$ cat src/rtl/equ_4_5_pkg.sv
// Shared widths, constants and FSM state type for the gradient-normalisation stage.
package equ_4_5_pkg;

   localparam int unsigned GRAD_W = 16;
   localparam int unsigned OUT_W  = 8;
   localparam int unsigned SCALE  = (1 << OUT_W) - 1;
   localparam int unsigned ITER   = OUT_W;
   localparam int unsigned CNT_W  = $clog2(ITER);
   localparam int unsigned SUM_W  = GRAD_W + 1;
   localparam int unsigned NUM_W  = GRAD_W + OUT_W;

   typedef enum logic [1:0] {
      IDLE = 2'd0,
      CALC = 2'd1,
      DONE = 2'd2
   } state_e;

endpackage : equ_4_5_pkg

$ cat src/rtl/equ_4_5_scale_div.sv
// Restoring divider step unit: resolves one quotient bit per step, MSB first.
//   clk, rst   : clock, async active-low reset
//   load_i     : capture numerator into remainder, clear quotient
//   step_i     : resolve quotient bit k_i
//   k_i        : bit position being resolved this step
//   num_i      : numerator (grad * 255)
//   div_i      : divisor (sum of both gradients)
//   quot_o     : quotient register
module scale_div
   import equ_4_5_pkg::*;
(
   input  logic              clk,
   input  logic              rst,
   input  logic              load_i,
   input  logic              step_i,
   input  logic [CNT_W-1:0]  k_i,
   input  logic [NUM_W-1:0]  num_i,
   input  logic [SUM_W-1:0]  div_i,
   output logic [OUT_W-1:0]  quot_o
);

   logic [NUM_W-1:0] rem_q, rem_d;
   logic [OUT_W-1:0] quot_q, quot_d;
   logic [NUM_W-1:0] shifted_c;
   logic             take_c;

   // div<<7 still fits NUM_W since the sum is at most 2^17-2.
   assign shifted_c = NUM_W'(div_i) << k_i;
   // A zero divisor never sets a bit, so 0/0 yields 0.
   assign take_c    = (div_i != '0) && (rem_q >= shifted_c);

   always_comb begin
      rem_d  = rem_q;
      quot_d = quot_q;
      if (load_i) begin
         rem_d  = num_i;
         quot_d = '0;
      end else if (step_i && take_c) begin
         rem_d       = rem_q - shifted_c;
         quot_d[k_i] = 1'b1;
      end
   end

   always_ff @(posedge clk or negedge rst) begin
      if (!rst) begin
         rem_q  <= '0;
         quot_q <= '0;
      end else begin
         rem_q  <= rem_d;
         quot_q <= quot_d;
      end
   end

   assign quot_o = quot_q;

endmodule : scale_div

$ cat src/rtl/equ_4_5.sv
// Gradient normalisation: scaled = floor(255*grad/(grad_hs+grad_vs)) for both gradients.
//   clk, rst    : clock, async active-low reset
//   strat       : start request, sampled in IDLE
//   grad_hs/vs  : unsigned gradient sums
//   scaled_hs/vs: 8-bit weights, held between results
//   ready       : one-cycle pulse with each new result
module equ_4_5
   import equ_4_5_pkg::*;
(
   input  logic              clk,
   input  logic              rst,
   input  logic              strat,
   input  logic [GRAD_W-1:0] grad_hs,
   input  logic [GRAD_W-1:0] grad_vs,
   output logic [OUT_W-1:0]  scaled_hs,
   output logic [OUT_W-1:0]  scaled_vs,
   output logic              ready
);

   state_e             state_q, state_d;
   logic [CNT_W-1:0]   cnt_q, cnt_d;
   logic [SUM_W-1:0]   sum_q, sum_d;
   logic [OUT_W-1:0]   scaled_hs_q, scaled_hs_d;
   logic [OUT_W-1:0]   scaled_vs_q, scaled_vs_d;
   logic               ready_q, ready_d;
   logic               load_c, step_c;
   logic [CNT_W-1:0]   k_c;
   logic [NUM_W-1:0]   num_hs_c, num_vs_c;
   logic [OUT_W-1:0]   quot_hs_c, quot_vs_c;

   // Counter runs up; bit index runs down from MSB.
   assign k_c      = CNT_W'(ITER - 1) - cnt_q;
   assign num_hs_c = NUM_W'(grad_hs) * NUM_W'(SCALE);
   assign num_vs_c = NUM_W'(grad_vs) * NUM_W'(SCALE);

   // Next-state and control.
   always_comb begin
      state_d     = state_q;
      cnt_d       = cnt_q;
      sum_d       = sum_q;
      scaled_hs_d = scaled_hs_q;
      scaled_vs_d = scaled_vs_q;
      ready_d     = 1'b0;
      load_c      = 1'b0;
      step_c      = 1'b0;
      unique case (state_q)
         IDLE: begin
            if (strat) begin
               load_c  = 1'b1;
               sum_d   = SUM_W'(grad_hs) + SUM_W'(grad_vs);
               cnt_d   = '0;
               state_d = CALC;
            end
         end
         CALC: begin
            step_c = 1'b1;
            cnt_d  = cnt_q + CNT_W'(1);
            if (cnt_q == CNT_W'(ITER - 1)) begin
               state_d = DONE;
            end
         end
         DONE: begin
            scaled_hs_d = quot_hs_c;
            scaled_vs_d = quot_vs_c;
            ready_d     = 1'b1;
            state_d     = IDLE;
         end
         default: state_d = IDLE;
      endcase
   end

   always_ff @(posedge clk or negedge rst) begin
      if (!rst) begin
         state_q     <= IDLE;
         cnt_q       <= '0;
         sum_q       <= '0;
         scaled_hs_q <= '0;
         scaled_vs_q <= '0;
         ready_q     <= 1'b0;
      end else begin
         state_q     <= state_d;
         cnt_q       <= cnt_d;
         sum_q       <= sum_d;
         scaled_hs_q <= scaled_hs_d;
         scaled_vs_q <= scaled_vs_d;
         ready_q     <= ready_d;
      end
   end

   scale_div u_div_hs (
      .clk    (clk),
      .rst    (rst),
      .load_i (load_c),
      .step_i (step_c),
      .k_i    (k_c),
      .num_i  (num_hs_c),
      .div_i  (sum_q),
      .quot_o (quot_hs_c)
   );

   scale_div u_div_vs (
      .clk    (clk),
      .rst    (rst),
      .load_i (load_c),
      .step_i (step_c),
      .k_i    (k_c),
      .num_i  (num_vs_c),
      .div_i  (sum_q),
      .quot_o (quot_vs_c)
   );

   assign scaled_hs = scaled_hs_q;
   assign scaled_vs = scaled_vs_q;
   assign ready     = ready_q;

endmodule : equ_4_5

$ cat config.mk
export PLATFORM = ihp-sg13g2
export DESIGN_NAME = equ_4_5
export DESIGN_NICKNAME = d
export VERILOG_FILES = /design/src/rtl/equ_4_5_pkg.sv /design/src/rtl/equ_4_5_scale_div.sv /design/src/rtl/equ_4_5.sv
export SDC_FILE = /design/constraint.sdc
export NUM_CORES = 1
export LEC_CHECK = 0
export BUFFER_PORTS_ARGS = -buffer_cell sg13g2_buf_2
export CAP_MARGIN = 40
export CORE_AREA = 18 18 238 241
export CTS_BUF_LIST = sg13g2_buf_8
export DETAILED_ROUTE_END_ITERATION = 10
export DIE_AREA = 0 0 256 259
export GPL_TIMING_DRIVEN = 1
export HOLD_SLACK_MARGIN = 0.06
export PLACE_DENSITY_LB_ADDON = 0.05
export SLEW_MARGIN = 25
export SYNTH_ARGS = -nofsm -noshare
export SYNTH_HDL_FRONTEND = slang
export SYNTH_SLANG_ARGS = --single-unit
$ cat constraint.sdc
create_clock -name clk -period 6.4 [get_ports clk]
set_clock_uncertainty 0.1 [all_clocks]
set_input_delay 0.32 -clock clk [delete_from_list [all_inputs] [get_ports clk]]
set_output_delay 0.32 -clock clk [all_outputs]
set_load 0.1 [all_outputs]
==> impl_metrics.csv, run 1 <==
group,metric,value,unit
place,io_buffers,51,
die,rows,58,
setup_path,crit_path_end,"u_div_vs.rem_q[0]",
layout,num_antenna_cells,0,
layout,fin_nets,2493,
yosys,synth_warnings,1,
yosys,synth_top_area_cell,"dfrbpq_1",
yosys,syn_area,29200,sq um
setup_path,startpoint,"cnt_q[1]",
yosys,synth_seq_cells,103,
drt,dr.first_iter.drc_count,1110,
sta,fmaxAchievable,238,MHz
layout,layout_commonest_cell,"xnor2_1",
sta,tightest_slew,0.476,ns
sta,drv_fanout,1,
yosys,syn_avg_cell_area,11.7,sq um
die,nWellTaps,0,
setup_path,worstSetupPathType,"register to register",
drt,dr.pass1.iters,6,
die,die-area,66300,sq um
layout,final_cell_mix,"xnor2_1 (278), nand2_1 (270), nor2_1 (258)",
pwr,seqPwrFrac,24.8,%
yosys,synth_cell_types,38,
clocking,clockBufferDepth,2,
setup_path,critPathLaunchType,"register",
die,io_pins,52,
pwr,p_comb_share,69.4,%
pwr,power.internal,3.43,mW
sta,min_period,4.21,ns
die,start_util,60.7,%
clocking,clk_pin_slew,0.03,ns
drt,ant_nets,0,
clocking,cts_resized,0,
pwr,pwr-share-clk,5.8,%
sta,post-route-period-util,65.7,%
place,dpl.hpwl,51500,microns
clocking,numCtsBuffers,17,
drt,routedWlPerCell,25.3,microns
setup_path,cp.arrival,4.22,ns
yosys,synthTopCellsByArea,"dfrbpq_1 (17%), xnor2_1 (14%), o21ai_1 (8.0%)",
status,violations,"fanout limit",
clocking,cts_tree,"done",
sta,rsz0062_at_grt,"false",
drt,viasPerCell,6.69,
pwr,powerDensity,220,nW/um^2
sta,relSlewSlack,81.0,%
clocking,htreeDepth,4,
global_routing,grt-ovfl-total,0,
setup_path,r2r-end,"u_div_vs.rem_q[0]",
drt,wirelength,62500,microns
global_routing,track_usage,12.3,%
setup_path,rr_worst_depth,23,
sta,finalSetupTns,0,ns
sta,setup_violations,0,
clocking,worstSkewPairLatency,0.24,ns
drt,vias,16500,
place,post-place-ws,2.30,ns
pwr,worst_ir_drop_vdd,5.27,mV
clocking,cts_setup_buffers,0,
layout,area_growth_syn_to_layout,-1.14,%
setup_path,end_kind,"register",
status,status,"complete, but fails checks",
clocking,clock_sinks,103,
pwr,netSwitchingFraction,45.8,%
layout,instances_no_fill,2465,
yosys,syn_nets,2528,
drt,route.detailed.drc,0,
yosys,syn_inst,2493,
pwr,p_leak,1300,nW
global_routing,grt_antenna_before_repair,0,
die,fp.dieW,256,microns
layout,drive_gt1_share,3.53,%
sta,finalWorstSetupSlack,2.19,ns
yosys,synthFlopType,"dfrbpq_1",
setup_path,required,6.41,ns
sta,slew_viol_final,0,
yosys,synth_top_area_share,17.3,%
place,place.gp.congestion,0.500,
global_routing,grt_pass1_vias,15900,
setup_path,reg2reg_setup_slack,2.19,ns
yosys,ys_seq_area_share,17.3,%
setup_path,r2r-start,"cnt_q[1]",
clocking,root_buffer,"buf_8",
hold_path,hold_class,"primary input to async pin",
global_routing,grt_pass1_wl,99300,microns
pwr,p_sw,2.90,mW
setup_path,path_max_fanout,8,
die,die_y,259,microns
layout,fillers,2850,
die,design.core.area,48100,sq um
global_routing,grt_max_degree,17,
run,maxCapViolCount,0,
clocking,hold_buffers,0,
place,post-place-cells,2439,
sta,hold_viol_final,0,
## synthesized netlist by cell type (2+ instances only)
master / n
nor3_2: 2
buf_8: 7
and4_1: 3
inv_1: 94
a21o_1: 57
or3_1: 6
nor2_1: 258
or4_1: 5
a22oi_1: 56
and3_1: 19
nand4_1: 39
nor3_1: 45
mux4_1: 6
buf_4: 31
buf_1: 192
o21ai_1: 256
a21oi_2: 11
nand3b_1: 15
dfrbpq_1: 103
nand2_1: 270
nand2b_1: 47
nor2b_1: 32
mux2_1: 77
or2_1: 35
nor2_2: 2
and2_1: 54
nand3_1: 68
xor2_1: 86
buf_2: 58
xnor2_1: 278
a221oi_1: 45
nor4_1: 16
a21oi_1: 215
## cells by family (layout without fill, tap and decap cells)
| group | count (synthesis) | after routing | synth area share, % |
|---|---|---|---|
| AOI/OAI and AO/OA | 640 | 640 | 22.0 |
| xor gates and xnor gates | 364 | 364 | 18.1 |
| buffers and inverters | 384 | 356 | 10.6 |
| DFF | 103 | 103 | 17.3 |
| muxes | 83 | 83 | 5.57 |
| and+or+nand+nor | 919 | 919 | 26.4 |
## layer usage
layer / part of all wire, % / vias to the layer above / wire length [microns] / track usage [%]
Metal3: 45 / 525 / 28200 / 19.7
Metal2: 49 / 7608 / 30900 / 30.3
Metal1: - / 8363 / - / -
Metal5: 0.032 / - / 20 / 0
Metal4: 5.4 / 3 / 3380 / 0.358
## area by class of cell
type,count,area [sq um],share of cell area [%]
Clock inverter,9,49.0,0.170
Clock buffer,17,401,1.39
Inverter,95,519,1.80
Multi-Input combinational cell,2006,21000,72.9
Sequential cell,103,5050,17.5
Timing Repair Buffer,235,1800,6.24
## metrics by stage
step,power (mW),hold WS (ns),area (sq um),util (%)
finish,6.33,0.187,28800,60.0
global route,6.85,0.161,28800,60.0
CTS,6.31,0.169,28800,60.0
detailed placement,5.93,0.175,28400,59.0
global placement,5.84,0.175,28400,59.0
floorplan,5.23,0.161,29200,-
## state kept, by name (all words and copies together), names as in the netlist
signal,flops
state_q,2
sum_q,17
scaled_vs,8
u_div_hs.quot_o,8
u_div_hs.rem_q,24
u_div_vs.rem_q,24
u_div_vs.quot_o,8
scaled_hs,8
ready,1
cnt_q,3
## power groups by stage
stage	combinational, mW	sequential [mW]	clock [mW]
CTS	4.37	1.57	0.370
global route	4.86	1.60	0.394
floorplan	3.64	1.59	0
global placement	4.26	1.58	0
finish	4.40	1.57	0.365
detailed placement	4.35	1.58	0
## worst max-delay path, stage by stage (launching register included)
cell and delay [ns]:
dfrbpq_1 0.21, buf_1 0.19, and2_1 0.22, buf_1 0.18
a22oi_1 0.24, a221oi_1 0.35, o21ai_1 0.13, o21ai_1 0.20
o21ai_1 0.18, a221oi_1 0.23, a221oi_1 0.13, nand3b_1 0.25
nor4_1 0.19, nor3_1 0.09, nand2b_1 0.10, o21ai_1 0.14
o21ai_1 0.15, a21oi_1 0.18, buf_1 0.17, buf_1 0.16
nand2_1 0.07, xnor2_1 0.09, nor2_1 0.05, a21oi_1 0.07
## worst min-delay path by stage
stage / from / endpoint / slack (ns) / cells after the start
2_1_floorplan: u_div_hs.quot_o[0] / u_div_hs.quot_o[0] / 0.16 / 2
3_3_place_gp: u_div_hs.quot_o[4] / u_div_hs.quot_o[4] / 0.18 / 2
3_5_place_dp: u_div_hs.quot_o[4] / u_div_hs.quot_o[4] / 0.18 / 2
4_1_cts: rst / u_div_hs.quot_o[1] / 0.17 / 1
5_1_grt: rst / u_div_hs.quot_o[1] / 0.16 / 1
6_report: rst / u_div_hs.quot_o[1] / 0.19 / 1
No activity file was read; power rests on OpenSTA's default activity.
==> run 2: changes to the inputs <==
==> constraint.sdc (replaced) <==
create_clock -name clk -period 4.1 [get_ports clk]
set_clock_uncertainty 0.1 [all_clocks]
set_input_delay 0.205 -clock clk [delete_from_list [all_inputs] [get_ports clk]]
set_output_delay 0.205 -clock clk [all_outputs]
set_load 0.1 [all_outputs]
==> run 2 against run 1 <==
  * Largest power group unchanged
  * Setup slack lost 1.9 ns
  * Clock power grew 55%
  * Via count grew 0.48%
  * Critical path depth shrank 2
  * Critical path type unchanged
  * Register-to-register slack lost 1.9 ns
  * The flow still finishes with violations (fanout limit)
  * Count of clock-buffer cells in the layout is the same
  * Global-route usage is essentially flat
  * Highest routed layer unchanged
  * Total power grew 58%
  * Die area is the same
==> impl_metrics.csv, run 2 (synthesis gave the netlist of run 1 again) <==
group,metric,value,unit
setup_path,critPathSlowestCell,"dfrbpq_1",
layout,area_growth_syn_to_layout,-0.659,%
sta,setup_violations,0,
die,start_util,60.7,%
status,violations,"fanout limit",
global_routing,grt_pass1_vias,16000,
global_routing,grt_max_degree,17,
sta,rsz0062_at_grt,"false",
drt,vias,16600,
place,placed_area,28500,sq um
global_routing,grt_antenna_before_repair,0,
die,die_y,259,microns
layout,final_cell_mix,"xnor2_1 (278), nand2_1 (270), nor2_1 (258)",
sta,finalSetupTns,0,ns
sta,slew_viol_final,0,
run,maxCapViolCount,0,
drt,ant_nets,0,
pwr,p_leak,1300,nW
drt,route.detailed.drc,0,
drt,dr.pass1.iters,5,
die,io_pins,52,
sta,relSlewSlack,82.0,%
layout,drive_gt1_share,3.75,%
layout,seqCellArea,5050,sq um
setup_path,path_max_fanout,8,
sta,finalWorstSetupSlack,0.272,ns
global_routing,grt-ovfl-total,0,
global_routing,track_usage,12.3,%
sta,drv_fanout,1,
place,place.gp.congestion,0.500,
die,nWellTaps,0,
place,dpl.hpwl,51200,microns
setup_path,cp_slowest_stage_delay,0.28,ns
setup_path,required,4.11,ns
setup_path,crit_top_cell,"mux2_1",
layout,fin_nets,2510,
setup_path,cp.arrival,3.84,ns
clocking,numCtsBuffers,17,
setup_path,worstSetupPathType,"register to register",
die,fp.dieW,256,microns
pwr,powerDensity,345,nW/um^2
drt,wirelength,62200,microns
clocking,clockBufferDepth,2,
sta,hold_viol_final,0,
die,die-area,66300,sq um
drt,dr.first_iter.drc_count,1309,
setup_path,critPathLaunchType,"register",
layout,multi_input_area,21000,sq um
drt,routedWlPerCell,25.0,microns
layout,largestRegisters,"u_div_hs.rem_q x24, u_div_vs.rem_q x24, sum_q x17",
place,io_buffers,51,
clocking,clk_pin_slew,0.04,ns
pwr,worst_ir_drop_vdd,11.9,mV
setup_path,crit_chain,"buf_1 > buf_1 > mux2_1 > mux2_1 > mux2_1 > nand2b_1 > nand2_1 > a221oi_1 > a221oi_1 > nand3b_1 > nor4_1 > nor3_1 > nand2b_1 > o21ai_1 > a22oi_1 > a21oi_1 > buf_4 > buf_2 > nand3b_1 > xor2_1 > a21oi_1",
die,rows,58,
clocking,clock_sinks,103,
die,design.core.area,48100,sq um
clocking,htreeDepth,4,
layout,layout_commonest_cell,"xnor2_1",
sta,post-route-period-util,93.4,%
sta,tightest_slew,0.451,ns
clocking,cts_tree,"done",
sta,fmaxAchievable,261,MHz
status,status,"complete, but fails checks",
clocking,worstSkewPairLatency,0.24,ns
sta,min_period,3.83,ns
setup_path,end_kind,"register",
layout,final_area,29000,sq um
global_routing,grt_pass1_wl,99300,microns
layout,num_antenna_cells,0,
layout,utilization,60.3,%
drt,viasPerCell,6.68,
layout,fillers,2845,
place,post-place-ws,0.258,ns
clocking,root_buffer,"buf_8",
hold_path,hold_class,"primary input to async pin",
==> run 2: cell count changes in the layout (fill, tap and decap cells not counted) <==
cell / before / now
buf_1: 184 / 195
buf_4: 0 / 1
buf_2: 51 / 56
==> run 2: through the flow <==
| step | total power [mW] | cells | hold WS (ns) |
|---|---|---|---|
| 2_1_floorplan | 8.17 | 2493 | 0.161 |
| 3_3_place_gp | 9.18 | 2452 | 0.171 |
| 3_5_place_dp | 9.32 | 2452 | 0.176 |
| 4_1_cts | 9.93 | 2478 | 0.0955 |
| 5_1_grt | 10.8 | 2482 | 0.0939 |
| 6_report | 9.98 | 2482 | 0.111 |
==> run 2: path summary, 6_finish.rpt <==
path                               startpoint  cells past startpoint                 end  slack (ns)
min in group clk           u_div_hs.quot_o[4]                      2  u_div_hs.quot_o[4]        0.18
hold / removal                            rst                      1  u_div_vs.quot_o[4]        0.11
max in group asynchronous                 rst                      5  u_div_hs.rem_q[23]        2.81
hold reg to reg            u_div_hs.quot_o[4]                      2  u_div_hs.quot_o[4]        0.18
setup / recovery                     cnt_q[0]                     21   u_div_vs.rem_q[3]        0.27
setup reg to reg                     cnt_q[0]                     21   u_div_vs.rem_q[3]        0.27
==> run 2: layout make-up <==
class	count	share of cell area, %
multi-input combinational	2006	72.6
sequential	103	17.4
timing repair buffer	252	6.69
inverter	95	1.79
clock buffer	17	1.38
clock inverter	9	0.169
==> run 2: what timing repair did <==
item                                    in CTS  in global routing
endpoints found under the setup margin       0                  8
resized for setup                            0                  1
hold buffers                                 0                  0
setup buffers                                0                  4
hold endpoints to repair                     0                  0
==> run 2: critical path: cells and delay by family (launching register included) <==
kind                   cells  cell delay [ns]
AO/OA/AOI/OAI              6             0.84
buffers and inverters      4             0.85
AND/OR/NAND/NOR            7             0.91
multiplexers               3             0.60
flip-flops                 1             0.28
XOR/XNOR                   1             0.12
==> run 2: power by group <==
part           switching (mW)  internal, mW
clock network           0.254         0.309
registers               0.286          2.16
logic                    4.05          2.92
total                    4.59          5.39
==> run 2: per-layer routing <==
metal / wire [microns] / global-route usage [%] / vias to the layer above
Metal1: - / - / 8396
Metal2: 31400 / 30.5 / 7688
Metal3: 28100 / 19.7 / 493
Metal4: 2660 / 0.0861 / 2
Metal5: 18 / 0 / -
==> run 3: changes to the inputs <==
--- a/config.mk
+++ b/config.mk
@@ -14,6 +14,7 @@
 export GPL_TIMING_DRIVEN = 1
 export HOLD_SLACK_MARGIN = 0.06
 export PLACE_DENSITY_LB_ADDON = 0.05
+export RECOVER_POWER = 50
 export SLEW_MARGIN = 25
 export SYNTH_ARGS = -nofsm -noshare
 export SYNTH_HDL_FRONTEND = slang
==> constraint.sdc (replaced) <==
create_clock -name clk -period 3.8 [get_ports clk]
set_clock_uncertainty 0.1 [all_clocks]
set_input_delay 0.19 -clock clk [delete_from_list [all_inputs] [get_ports clk]]
set_output_delay 0.19 -clock clk [all_outputs]
set_load 0.1 [all_outputs]
==> run 3 against run 2 <==
  * The run still ends with fanout limit unresolved
  * Sequential cell count did not move
  * Worst hold slack improved by 0.072 ns
  * Total power rose by 10%
  * Clock power up 11%
  * First-iteration DRC count shrank 18%
  * Count of clock-buffer cells in the layout did not move
  * Fmax rose by 5.0%
  * Sequential power increased by 8.2%
  * Final area rose by 1.6%
  * Critical path type unchanged
==> impl_metrics.csv, run 3 (synthesis gave the netlist of run 1 again) <==
group,metric,value,unit
status,status,"complete, but fails checks",
status,violations,"fanout limit",
sta,post-route-period-util,96.0,%
drt,dr.pass1.iters,5,
place,io_buffers,51,
clocking,clk_pin_slew,0.04,ns
clocking,root_buffer,"buf_8",
sta,relSlewSlack,82.7,%
drt,route.detailed.drc,0,
drt,ant_nets,0,
clocking,clockBufferDepth,2,
pwr,worst_ir_drop_vdd,10.5,mV
die,start_util,60.7,%
clocking,numCtsBuffers,17,
sta,fmaxAchievable,274,MHz
global_routing,track_usage,12.5,%
drt,viasPerCell,6.61,
layout,layout_commonest_cell,"xnor2_1",
drt,vias,16800,
sta,timing.hold.ws,0.183,ns
hold_path,holdPathStages,2,
sta,hold_viol_final,0,
sta,setup_violations,0,
pwr,powerDensity,375,nW/um^2
pwr,p_leak,1280,nW
layout,final_area,29400,sq um
hold_path,min_to,"u_div_hs.quot_o[2]",
die,rows,58,
die,design.core.area,48100,sq um
place,placed_area,28600,sq um
setup_path,rr_worst_depth,24,
clocking,htreeDepth,4,
setup_path,path_max_fanout,8,
layout,num_antenna_cells,0,
hold_path,hold_class,"register to register",
layout,largestRegisters,"u_div_hs.rem_q x24, u_div_vs.rem_q x24, sum_q x17",
drt,routedWlPerCell,25.1,microns
setup_path,r2r-start,"cnt_q[0]",
die,fp.dieW,256,microns
pwr,power.total,11.0,mW
drt,dr.first_iter.drc_count,1068,
sta,min_period,3.65,ns
clocking,hold_buffers,0,
die,io_pins,52,
global_routing,grt_pass1_wl,101000,microns
sta,drv_fanout,1,
global_routing,grt_antenna_before_repair,0,
place,place.gp.congestion,0.516,
clocking,worstSkewPairLatency,0.24,ns
layout,area_growth_syn_to_layout,0.896,%
sta,slew_viol_final,0,
hold_path,holdCritStartpoint,"u_div_hs.quot_o[2]",
place,dpl.hpwl,52100,microns
setup_path,r2r-end,"u_div_vs.rem_q[13]",
sta,tightest_slew,0.435,ns
global_routing,grt_max_degree,17,
die,nWellTaps,0,
drt,wirelength,63800,microns
setup_path,cp.arrival,3.65,ns
setup_path,end_kind,"register",
layout,fin_nets,2567,
layout,final_cell_mix,"xnor2_1 (278), nand2_1 (270), buf_1 (259)",
setup_path,required,3.81,ns
clocking,cts_tree,"done",
die,die_y,259,microns
run,maxCapViolCount,0,
global_routing,grt_pass1_vias,16000,
global_routing,grt-ovfl-total,0,
setup_path,reg2reg_setup_slack,0.15,ns
layout,drive_gt1_share,3.74,%
clocking,clock_sinks,103,
setup_path,critPathLaunchType,"register",
die,die-area,66300,sq um
setup_path,worstSetupPathType,"register to register",
run 3: per-layer routing:
metal / up-vias / track usage (%) / routed length (microns) / part of all wire, %
Metal5: - / 0 / 98 / 0.15
Metal4: 10 / 0.530 / 3490 / 5.5
Metal3: 571 / 20.0 / 28800 / 45
Metal2: 7692 / 30.8 / 31500 / 49
Metal1: 8517 / - / - / -
run 3: worst max path at each step:
stage | from | end | slack, ns | cells past startpoint
after floorplan | grad_hs[4] | u_div_hs.rem_q[21] | 0.71 | 24
after global placement | grad_vs[5] | u_div_vs.rem_q[21] | 0.009 | 21
after detailed placement | grad_vs[5] | u_div_vs.rem_q[22] | -0.1 | 21
after CTS | cnt_q[0] | u_div_vs.rem_q[3] | 0.02 | 21
after global routing | cnt_q[0] | u_div_vs.rem_q[17] | -0.11 | 31
final | cnt_q[0] | u_div_vs.rem_q[13] | 0.15 | 24
run 3: report_power, final:
group          switching [mW]  total (mW)  internal [mW]
Clock                   0.291       0.626          0.334
Sequential              0.317        2.65           2.34
Combinational            4.45        7.75           3.30
Total                    5.06        11.0           5.97
run 3: critical path: stages, from the launching register on:
cell	delay, ns
dfrbpq_2	0.25
buf_4	0.16
buf_1	0.14
mux2_1	0.16
mux4_1	0.28
buf_1	0.11
o21ai_1	0.05
o21ai_1	0.05
a21oi_1	0.05
nand2b_1	0.13
a221oi_1	0.26
a221oi_1	0.14
nand3b_1	0.26
nor4_1	0.24
nor3_2	0.09
nand2b_1	0.09
o21ai_1	0.14
o21ai_1	0.17
a21oi_2	0.19
buf_1	0.10
buf_1	0.09
nand2_1	0.05
xnor2_1	0.10
nor2_1	0.06
a21oi_1	0.07
run 3: final cells by class:
class	instances	area, sq um
clock buffer	17	401
clock inverter	9	49.0
fill	2806	18700
inverter	95	519
multi-input combinational	2006	21100
sequential	103	5050
timing repair buffer	309	2360
run 3: per-stage QoR:
stage / worst slack (ns) / instances / utilization, % / TNS (ns)
final: 0.153 / 2539 / 61.2 / 0
after global routing: -0.113 / 2539 / 61.2 / -0.594
after CTS: 0.0197 / 2497 / 60.5 / 0
after detailed placement: -0.0996 / 2471 / 59.5 / -0.592
after global placement: 0.00880 / 2471 / 59.5 / 0
after floorplan: 0.711 / 2493 / - / 0
run 3: what timing repair did:
action / 4_1_cts / 5_1_grt
gates resized for setup: 1 / 12
setup buffers: 0 / 42
endpoints found under the setup margin: 13 / 63
gates cloned: 0 / 0
pin swaps: 0 / 12
